<file path="config.mk">
export PLATFORM = asap7
export DESIGN_NAME = closest_hit
export DESIGN_NICKNAME = d
export VERILOG_FILES = /design/src/rtl/closest_hit.sv
export SDC_FILE = /design/constraint.sdc
export NUM_CORES = 1
export LEC_CHECK = 0
export BUFFER_PORTS_ARGS = -buffer_cell BUFx2_ASAP7_75t_R
export CAP_MARGIN = 25
export CELL_PAD_IN_SITES_DETAIL_PLACEMENT = 0
export CELL_PAD_IN_SITES_GLOBAL_PLACEMENT = 1
export CORE_ASPECT_RATIO = 0.9
export CORE_MARGIN = 1.2
export CORE_UTILIZATION = 40
export CORNER = TC
export CTS_CLUSTER_SIZE = 20
export DETAILED_ROUTE_END_ITERATION = 8
export PLACE_DENSITY = 0.77
export SYNTH_ARGS = -nofsm -noshare
export SYNTH_HDL_FRONTEND = slang
export SYNTH_SLANG_ARGS = --single-unit
</file>
<file path="constraint.sdc">
# times in ps, capacitances in fF
create_clock -name clk -period 440 [get_ports clk]
set_input_delay 88 -clock clk [delete_from_list [all_inputs] [get_ports clk]]
set_output_delay 88 -clock clk [all_outputs]
set_load 2 [all_outputs]
</file>
<file path="src/rtl/closest_hit.sv">
`default_nettype none
// ============================================================================
// Module   : closest_hit
// Brief    : Tracks the nearest qualified triangle hit per ray and emits one
//            resolved result per ray. Optional CLOSEST_HIT_CNT_EN adds out_cnt.
// Revision : 1.0 - initial release
// ============================================================================
module closest_hit #(
    parameter int                 IDX_W = 16,
    parameter logic signed [31:0] T_MIN = 32'sd1
) (
    input  logic             clk,
    input  logic             rst,
    input  logic             in_valid,
    output logic             in_ready,
    input  logic             in_hit,
    input  logic [31:0]      in_t,
    input  logic [IDX_W-1:0] in_idx,
    input  logic             in_last,
    output logic             out_valid,
    input  logic             out_ready,
    output logic             out_hit,
    output logic [31:0]      out_t,
    output logic [IDX_W-1:0] out_idx
`ifdef CLOSEST_HIT_CNT_EN
    ,
    output logic [IDX_W:0]   out_cnt
`endif
);

    localparam logic [0:0]  c_ST_ACCUM = 1'b0;
    localparam logic [0:0]  c_ST_DONE  = 1'b1;
    localparam logic [31:0] c_T_NONE   = 32'h7FFF_FFFF;

    logic [0:0]       r_state;
    logic [0:0]       w_state_nxt;
    logic             r_best_vld;
    logic [31:0]      r_best_t;
    logic [IDX_W-1:0] r_best_idx;

    logic             w_acc;
    logic             w_out_hs;
    logic             w_qual;
    logic             w_take;
    logic             w_nxt_vld;
    logic [31:0]      w_nxt_t;
    logic [IDX_W-1:0] w_nxt_idx;

    assign in_ready  = !rst && (r_state == c_ST_ACCUM);
    assign out_valid = (r_state == c_ST_DONE);
    assign w_acc     = in_valid && in_ready;
    assign w_out_hs  = out_valid && out_ready;

    // Strict less-than keeps the earlier triangle on equal distance.
    assign w_qual    = in_hit && ($signed(in_t) > T_MIN);
    assign w_take    = w_qual && (!r_best_vld || ($signed(in_t) < $signed(r_best_t)));
    assign w_nxt_vld = r_best_vld || w_qual;
    assign w_nxt_t   = w_take ? in_t   : r_best_t;
    assign w_nxt_idx = w_take ? in_idx : r_best_idx;

    always_ff @(posedge clk) begin
        if (rst) begin
            r_state <= c_ST_ACCUM;
        end else begin
            r_state <= w_state_nxt;
        end
    end

    always_comb begin
        w_state_nxt = r_state;
        case (r_state)
            c_ST_ACCUM: if (w_acc && in_last) w_state_nxt = c_ST_DONE;
            c_ST_DONE:  if (out_ready)        w_state_nxt = c_ST_ACCUM;
            default:                          w_state_nxt = c_ST_ACCUM;
        endcase
    end

    always_ff @(posedge clk) begin
        if (rst || w_out_hs) begin
            r_best_vld <= 1'b0;
            r_best_t   <= c_T_NONE;
            r_best_idx <= '0;
        end else if (w_acc) begin
            r_best_vld <= w_nxt_vld;
            r_best_t   <= w_nxt_t;
            r_best_idx <= w_nxt_idx;
        end
    end

    // Result registers hold their values after the handshake until the next ray ends.
    always_ff @(posedge clk) begin
        if (rst) begin
            out_hit <= 1'b0;
            out_t   <= c_T_NONE;
            out_idx <= '0;
        end else if (w_acc && in_last) begin
            out_hit <= w_nxt_vld;
            out_t   <= w_nxt_t;
            out_idx <= w_nxt_idx;
        end
    end

`ifdef CLOSEST_HIT_CNT_EN
    logic [IDX_W:0] r_cnt;
    logic [IDX_W:0] w_cnt_nxt;

    assign w_cnt_nxt = (w_qual && (r_cnt != '1)) ? (r_cnt + {{IDX_W{1'b0}}, 1'b1}) : r_cnt;

    always_ff @(posedge clk) begin
        if (rst || w_out_hs) begin
            r_cnt <= '0;
        end else if (w_acc) begin
            r_cnt <= w_cnt_nxt;
        end
    end

    always_ff @(posedge clk) begin
        if (rst || w_out_hs) begin
            out_cnt <= '0;
        end else if (w_acc && in_last) begin
            out_cnt <= w_cnt_nxt;
        end
    end
`endif

endmodule
`default_nettype wire
</file>
==> flow_summary.yaml, run 1 <==
yosys:
  ys_seq_area_frac: 0.3325
  synthArstFlopShare: 0
  synthesis.instances: 746
  syn_area_um2: 86.81
  syn_area_per_cell_um2: 0.1164
  ys_types: 31
  ys.flop_type: "DFFHQNx1"
  synth_seq_cells: 99
  yosysWarnings: 1
  syn-num-nets: 800
critical_path:
  reg2reg_from: "r_best_t[30]$_SDFFE_PP1P_"
  cp-start-kind: "register"
  cp.required_ps: 506
  r2r_setup_slack_ps: 51
  r2r_end: "out_t[9]$_SDFFE_PP1P_"
  path_class: "register to register"
  worstPathArrival_ps: 455
  crit_path_end_kind: "register"
  crit_fanout: 31
  reg2reg_depth: 8
hold_path:
  min_delay_worst_endpoint: "r_best_t[0]$_SDFFE_PP1P_"
  hp-class: "primary input to register"
  hold_path_startpoint: "in_t[0]"
  whs_path_depth: 2
global_route:
  grt_overflow_total: 0
  first_global_vias: 6444
  grt_pass1_wl_mm: 3.243
  grt_use_total: 0.08456
  grt_max_degree: 107
routing:
  m3_length_um: 997
  wl_m2_um: 815
  ant_nets: 0
  routed_via_density: 7.647
  drc: 0
  firstDrtPassIters: 4
  dr_total_vias: 7020
  wl_mm: 2.085
  wl_m4_um: 197
  drt_iter0_drc: 157
  wl_per_cell_um: 2.271
place:
  place_inst: 902
  gp_congestion: 0.5637
  dp_hpwl_mm: 1.420
  place_ws_ps: 21.02
  portBuffers: 104
run:
  max-cap-violations: 0
die:
  rows: 51
  die_h_um: 16.38
  die_w_um: 17.93
  core_um2: 212.7
  start_util: 0.4082
  pin_count: 105
  fp.dieArea_um2: 293.6
sta:
  final_max_slew_viol_count: 0
  fin_crit_ps: 389.3
  max_freq_mhz: 2569
  tightest_slew_ps: 244.0
  finalSetupViolations: 0
  clock_skew_ps: 5.277
  hold_viol_final: 0
  rsz0062_at_grt: "false"
  slew_headroom: 0.2376
  finalSetupTns_ps: 0
  layout_setup_ws_ps: 50.70
  fin_crit_sh: 0.8848
finish:
  n_fill_cell: 1131
  nets: 865
  areaGrowthSynthToFinish_pct: 10.50
  instances_no_fill: 918
  diodes: 0
  drive_gt1_frac: 0.3039
clock_tree:
  h-tree-depth: 3
  clockRootBuffer: "BUFx4"
  cts_buffer_depth: 2
  cts_setup_buffers: 0
  cts_hold_buf: 0
  cts_tree: "built"
  clk_latency_ps: 68
  cts_resized: 0
  cts_buffers: 9
  path_clk_slew_ps: 31
  clock_sinks: 99
power:
  total_power_uw: 540.1
  max-vdd-ir-drop_mv: 1.791
  leakagePower_nw: 88.86
  p_per_area_nw_per_um2: 5630
status:
  status: "finished, final reports clean"
worst max-delay path, stage by stage, from the launching register on:
cell and delay [ps]:
DFFHQNx1 74, XOR2x1 33, AND5x2 45, AND5x1 41, AND4x1 33, OAI21x1 28, BUFx3 48, AO21x1 35
OA211x2 36
area by class of cell:
cell class,count,area [um^2],area share
clock buffer,13,1.648,0.01718
clock inverter,3,0.3062,0.003192
inverter,105,4.593,0.04788
tap,102,2.974,0.03101
sequential,99,28.87,0.3010
timing repair buffer,121,9.492,0.09895
multi-input combinational,475,48.04,0.5008
per-stage QoR:
stage / hold WS [ps] / util / cell area, um^2
final: 44.12 / 0.4510 / 95.92
after floorplan: 64.48 / - / 86.81
after global placement: 66.69 / 0.4419 / 93.97
after CTS: 42.24 / 0.4510 / 95.92
after detailed placement: 66.69 / 0.4419 / 93.97
after global routing: 39.71 / 0.4510 / 95.92
cells in the mapped netlist (all sizes together), types with 16 or more instances:
library cell / instances / area, um^2
AND3: 42 / 3.674
AND4: 22 / 2.245
AO21: 98 / 8.573
AOI211: 18 / 3.149
BUF: 67 / 5.307
DFFHQN: 99 / 28.87
INV: 105 / 4.593
NAND2: 35 / 3.120
NOR2: 16 / 1.400
OA21: 29 / 2.960
OA211: 45 / 5.249
OR3: 99 / 8.661
XOR2: 16 / 2.595
kinds of logic (layout without fill, tap and decap cells):
family | count (synthesis) | after routing | share of synthesized area
adders and majority gates | 4 | 4 | 0.006046
AOI/OAI and AO/OA | 211 | 211 | 0.2618
buffers and inverters | 172 | 242 | 0.1140
xor gates and xnor gates | 16 | 16 | 0.02990
DFF | 99 | 99 | 0.3325
and+or+nand+nor | 244 | 244 | 0.2556
where the power goes:
part           internal (mW)  switching (mW)
Combinational         0.0378          0.0504
Sequential             0.276         0.00697
Clock                 0.0740          0.0946
state kept, by name, summed over array words and instances (netlist names):
register,cells
out_hit,1
out_t,32
out_idx,16
r_best_idx,16
out_valid,1
r_best_vld,1
r_best_t,32
metal layers:
metal  vias to the layer above  share of wire  track usage
M1                        2711              -            -
M2                        3826           0.39       0.1921
M3                         416           0.48       0.1743
M4                          67          0.094      0.02459
M5                           0          0.036      0.01838
M6                           0              0            0
M7                           -              0            0
cells in the final DEF, fill, tap and decap left out:
cell,n
BUFx4,9
NOR2x1,16
AND3x1,42
AND4x1,22
BUFx3,11
MAJx2,4
AND2x2,8
DFFHQNx1,99
OAI21x1,3
OA211x2,45
BUFx10,3
OR3x1,99
XOR2x1,2
AOI211x1,18
XOR2x2,14
OR2x2,8
INVx1,105
AO22x1,8
OR5x1,1
BUFx2,103
NAND2x2,1
AND5x2,1
BUFx6f,7
BUFx4f,1
INVx5,3
OA21x2,29
AOI22x1,1
AOI21x1,4
OR4x1,8
AO32x1,1
AND5x1,4
NAND2x1,34
AO221x1,3
AO211x2,1
AO21x1,98
worst max-delay path by stage:
| stage | start | to | slack (ps) | cells after the start |
|---|---|---|---|---|
| floorplan | in_t[9] | out_t[0]$_SDFFE_PP1P_ | 59 | 10 |
| global placement | in_t[10] | out_t[19]$_SDFFE_PP1P_ | 27 | 9 |
| detailed placement | in_t[10] | out_t[17]$_SDFFE_PP1P_ | 21 | 9 |
| CTS | r_best_t[30]$_SDFFE_PP1P_ | out_t[8]$_SDFFE_PP1P_ | 61 | 8 |
| global route | r_best_t[30]$_SDFFE_PP1P_ | out_t[9]$_SDFFE_PP1P_ | 45 | 8 |
| finish | r_best_t[30]$_SDFFE_PP1P_ | out_t[9]$_SDFFE_PP1P_ | 51 | 8 |
No activity file was read; power rests on OpenSTA's default activity.
==> inputs of run 2 (changes only) <==
PLACE_DENSITY = 0.8   (was 0.77)
clock period = 320 ps   (was 440 ps; I/O delays follow)
==> run 2 against run 1 <==
  * The run now ends with setup timing unresolved
  * Die area unchanged
  * Power up 45%
  * Sequential share of layout area shrank 3.0 points
  * Highest routed layer unchanged
  * Routed wire length grew 5.3%
  * Via count grew 5.3%
  * Critical endpoint is now out_t[17]$_SDFFE_PP1P_
==> flow_summary.yaml, run 2 (synthesized netlist as in run 1, its figures left out) <==
critical_path:
  r2r_setup_slack_ps: -37
  max_stage_delay_ps: 65
  path_class: "register to register"
  cpMaxStageDelayCell: "DFFHQNx1"
  cp-start-kind: "register"
  cpMostUsedCell: "BUFx6f"
  crit_path_end_kind: "register"
  worstPathArrival_ps: 414
  setup.worst_path.start: "r_best_t[30]$_SDFFE_PP1P_"
  crit_fanout: 12
  cp.required_ps: 376
  crit_chain: "XOR2x1 > AND5x2 > AND5x1 > AND4x1 > OAI21x1 > BUFx6f > NAND2x2 > BUFx6f > OA211x2"
  reg2reg_from: "r_best_t[30]$_SDFFE_PP1P_"
finish:
  diodes: 0
  drive_gt1_frac: 0.3776
  areaGrowthSynthToFinish_pct: 22.79
  final_cell_mix: "INVx1, BUFx2, OR3x1, DFFHQNx1, AO21x1"
  reg_top3: "out_t: 32 flops, r_best_t: 32 flops"
  final_common_cell: "INVx1"
  nets: 960
die:
  pin_count: 105
  die_h_um: 16.38
  fp.dieArea_um2: 293.6
  core_um2: 212.7
  rows: 51
  start_util: 0.4082
  die_w_um: 17.93
routing:
  drt_iter0_drc: 187
  wl_mm: 2.195
  wl_per_cell_um: 2.167
  drc: 0
  ant_nets: 0
  firstDrtPassIters: 4
  routed_via_density: 7.295
  dr_total_vias: 7390
global_route:
  grt_use_total: 0.08838
  grt_pass1_wl_mm: 3.353
  grt_overflow_total: 0
  first_global_vias: 6620
  grt_max_degree: 65
sta:
  final_max_slew_viol_count: 0
  hold_viol_final: 0
  max_freq_mhz: 2798
  rsz0062_at_grt: "true"
  finalSetupViolations: 96
  slew_headroom: 0.6421
  layout_setup_ws_ps: -37.35
  tightest_slew_ps: 114.5
  clock_skew_ps: 5.628
  fin_crit_ps: 357.4
  hold_ws_ps: 20.31
  fin_crit_sh: 1.117
power:
  p_int_uw: 566.9
  p_comb_frac: 0.192
  switching_share: 0.2766
  total_power_uw: 783.8
  leakagePower_nw: 109.2
  max-vdd-ir-drop_mv: 3.010
  p_switching_uw: 216.8
  p_per_area_nw_per_um2: 7353
  clkPwrFrac: 0.314
  power.share.sequential: 0.494
clock_tree:
  clockRootBuffer: "BUFx4"
  clk_latency_ps: 69
  path_clk_slew_ps: 30
  cts_buffer_depth: 2
  cts_tree: "built"
  cts_hold_buf: 0
  clock_sinks: 99
  cts_buffers: 9
  h-tree-depth: 3
run:
  max-cap-violations: 0
hold_path:
  hold_path_startpoint: "in_t[0]"
  hp-class: "primary input to register"
place:
  portBuffers: 104
  gp_congestion: 0.5613
  dp_hpwl_mm: 1.528
  place_ws_ps: -66.24
status:
  status: "complete, but fails checks"
  violations: "setup timing"
[run 2: changes by cell type in the layout (fill, tap and decap cells not counted)]
cell     change
INVx5        -2
INVx3        +3
BUFx12f      +2
BUFx24       +1
BUFx3       +62
NAND2x1      -1
BUFx2        +1
NAND2x2      +1
BUFx6f      +27
BUFx10       +1
[run 2: worst max-delay path, delay by kind of cell, from the launching register on]
kind,cells,cell delay (ps)
buf+inv,2,53
xor+xnor,1,29
flops,1,65
simple gates,4,139
compound gates,2,53
[run 2: metal layers]
metal | GRT usage | routed length [um] | vias up
M6 | 0 | 0 | 0
M5 | 0.02311 | 76 | 0
M2 | 0.2134 | 893 | 3979
M4 | 0.01944 | 188 | 84
M1 | - | - | 2901
M3 | 0.1733 | 1037 | 426
M7 | 0 | 0 | -
[run 2: final cells by class]
| cell class | instances | area, um^2 |
|---|---|---|
| Multi-Input combinational cell | 475 | 48.10 |
| Sequential cell | 99 | 28.87 |
| Fill cell | 1155 | 106.1 |
| Tap cell | 102 | 2.974 |
| Clock inverter | 4 | 0.3208 |
| Clock buffer | 12 | 1.764 |
| Inverter | 105 | 4.593 |
| Timing Repair Buffer | 216 | 19.97 |
[run 2: worst paths after layout]
path	end	cells after the start
setup / recovery	out_t[17]$_SDFFE_PP1P_	9
hold / removal	r_best_t[0]$_SDFFE_PP1P_	2
setup reg to reg	out_t[17]$_SDFFE_PP1P_	9
hold reg to reg	out_idx[11]$_SDFFE_PP0P_	2
[run 2: through the flow]
stage	setup TNS, ps	util	instance area [um^2]	std cells
finish	-2969	0.5012	106.6	1013
CTS	-2544	0.4956	105.4	1007
detailed placement	-5488	0.4834	102.8	987
floorplan	-2030	-	87.60	746
global placement	-5510	0.4834	102.8	987
global route	-3907	0.5012	106.6	1013
[run 2: power groups by stage]
| stage | registers (mW) | logic, mW | clock network (mW) |
|---|---|---|---|
| floorplan | 0.404 | 0.0911 | 0 |
| global placement | 0.403 | 0.148 | 0 |
| detailed placement | 0.403 | 0.148 | 0 |
| CTS | 0.387 | 0.149 | 0.248 |
| global route | 0.388 | 0.158 | 0.257 |
| finish | 0.387 | 0.151 | 0.246 |
[run 2: what timing repair did]
action / 4_1_cts / 5_1_grt
endpoints found under the setup margin: 96 / 96
pin swaps: 1 / 6
cloned: 2 / 2
gates resized for setup: 7 / 12
setup buffers: 2 / 4
==> inputs of run 3 (changes only) <==
PLACE_DENSITY = 0.89   (was 0.8)
==> run 3 against run 2 <==
  * Cell area up 0.56%
  * Sequential share of layout area fell by 0.15 points
  * Sequential cell count unchanged
  * Die area is the same
  * First-iteration DRC count down 4.3%
  * The flow still finishes with violations (setup timing)
  * Critical path depth did not move
  * Register-to-register slack better by 2 ps
==> flow_summary.yaml, run 3 (synthesized netlist as in run 1, its figures left out) <==
status:
  status: "complete, but fails checks"
  violations: "setup timing"
critical_path:
  worstPathArrival_ps: 412
  cpMaxStageDelayCell: "DFFHQNx1"
  path_class: "register to register"
  crit_path_end_kind: "register"
  path_buf_inv: 2
  cp_top_family: "simple AND/OR/NAND/NOR gates"
  max_stage_delay_ps: 64
  r2r_end: "r_best_t[4]$_SDFFE_PP1P_"
  cp.required_ps: 377
  reg2reg_from: "r_best_t[30]$_SDFFE_PP1P_"
  r2r_setup_slack_ps: -35
  crit_fanout: 22
  cp-start-kind: "register"
  crit_chain: "XOR2x1 > AND5x2 > AND5x1 > AND4x1 > OAI21x1 > BUFx6f > NAND2x2 > BUFx12f > OA211x2"
  reg2reg_depth: 9
hold_path:
  whs_path_depth: 2
  min_delay_worst_endpoint: "r_best_t[24]$_SDFFE_PP1P_"
  hold_path_startpoint: "in_t[24]"
  hp-class: "primary input to register"
sta:
  final_max_slew_viol_count: 0
  clock_skew_ps: 5.908
  rsz0062_at_grt: "true"
  fin_crit_ps: 355.5
  finalSetupViolations: 96
  tightest_slew_ps: 150.4
  hold_ws_ps: 20.22
  slew_headroom: 0.5299
  finalSetupTns_ps: -2716
  hold_viol_final: 0
  layout_setup_ws_ps: -35.46
  fin_crit_sh: 1.111
  max_freq_mhz: 2813
routing:
  wl_mm: 2.250
  routed_via_density: 7.362
  drc: 0
  ant_nets: 0
  wl_per_cell_um: 2.217
  dr_total_vias: 7472
  drt_iter0_drc: 179
  firstDrtPassIters: 3
finish:
  diodes: 0
  drive_gt1_frac: 0.3812
  final_cell_mix: "INVx1, BUFx2, OR3x1, DFFHQNx1, AO21x1"
  final_common_cell: "INVx1"
  areaGrowthSynthToFinish_pct: 23.48
  n_fill_cell: 1133
  multi_input_area_um2: 48.13
  nets: 962
  fin_util: 0.5040
  final-seq-area_um2: 28.87
  reg_top3: "out_t: 32 flops, r_best_t: 32 flops"
clock_tree:
  cts_buffer_depth: 2
  path_clk_slew_ps: 33
  clk_latency_ps: 69
  clockRootBuffer: "BUFx4"
  cts_tree: "built"
  clock_sinks: 99
  h-tree-depth: 3
  cts_buffers: 9
global_route:
  top_usage_layer: "M2"
  grtUsagem4: 0.02869
  first_global_vias: 6746
  grt_use_m2: 0.2122
  grt_max_degree: 67
  grt_pass1_wl_mm: 3.422
  grt_overflow_total: 0
  use_m3: 0.1765
  grt_use_total: 0.09123
power:
  p_switching_uw: 228.0
  max-vdd-ir-drop_mv: 2.270
  p_int_uw: 559.2
  power.share.sequential: 0.492
  p_comb_frac: 0.191
  switching_share: 0.2896
  total_power_uw: 787.3
  leakagePower_nw: 110.5
  clkPwrFrac: 0.317
  p_per_area_nw_per_um2: 7345
die:
  die_h_um: 16.38
  die_w_um: 17.93
  fp.dieArea_um2: 293.6
  start_util: 0.4082
  core_um2: 212.7
  rows: 51
  pin_count: 105
place:
  dp_hpwl_mm: 1.586
  portBuffers: 104
  gp_congestion: 0.5833
run:
  max-cap-violations: 0
-- run 3: cell types whose count changed in the layout (fill, tap and decap cells not counted), sizes merged --
cell	before	now
BUF	228	229
CKINVDC	0	1
-- run 3: stage by stage --
stage | cell area, um^2 | std cells | setup slack, ps
final | 107.2 | 1015 | -35.46
after global routing | 107.2 | 1015 | -41.58
after CTS | 106.8 | 1013 | -32.51
after detailed placement | 102.8 | 990 | -64.20
after global placement | 102.8 | 990 | -58.20
after floorplan | 87.60 | 746 | -28.85
-- run 3: worst max-delay path by stage --
stage                              startpoint                        to  slack [ps]  cells past startpoint
global placement                     in_t[30]     out_t[9]$_SDFFE_PP1P_         -58                     10
detailed placement                   in_t[30]    out_t[12]$_SDFFE_PP1P_         -64                     10
floorplan           r_best_t[30]$_SDFFE_PP1P_    out_t[31]$_SDFFE_PP0P_         -29                      9
CTS                 r_best_t[30]$_SDFFE_PP1P_    out_t[27]$_SDFFE_PP1P_         -33                      9
finish              r_best_t[30]$_SDFFE_PP1P_  r_best_t[4]$_SDFFE_PP1P_         -35                      9
global route        r_best_t[30]$_SDFFE_PP1P_  r_best_t[4]$_SDFFE_PP1P_         -42                      9
-- run 3: cell type report --
class | count | share of cell area
clock inverter | 5 | 0.007345
sequential | 99 | 0.2693
multi-input combinational | 475 | 0.4490
clock buffer | 11 | 0.01455
tap | 102 | 0.02775
timing repair buffer | 218 | 0.1892
inverter | 105 | 0.04285
-- run 3: repair_timing --
item,4_1_cts,5_1_grt
gates cloned,4,1
setup buffers,3,2
endpoints found under the setup margin,96,96
hold buffers,0,0
pin swaps,1,10
resized for setup,20,9
-- run 3: layer usage --
metal | vias to the layer above | wire length, um | share of wire
M7 | - | 0 | 0
M2 | 3968 | 839 | 0.37
M3 | 516 | 1031 | 0.46
M4 | 83 | 291 | 0.13
M1 | 2905 | - | -
M6 | 0 | 0 | 0
M5 | 0 | 88 | 0.039
-- run 3: worst reg2reg max path: cells and delay by family (launching register included) --
kind	cells	stage delay [ps]
AOI/OAI and AO/OA	2	56
xor gates and xnor gates	1	30
DFF	1	64
and+or+nand+nor	4	142
buffers and inverters	2	53
-- run 3: power by group through the flow --
stage | Combinational, mW | Clock, mW | Sequential, mW
after floorplan | 0.0911 | 0 | 0.404
after global placement | 0.146 | 0 | 0.403
after detailed placement | 0.147 | 0 | 0.403
after CTS | 0.149 | 0.251 | 0.387
after global routing | 0.157 | 0.262 | 0.388
final | 0.150 | 0.250 | 0.387
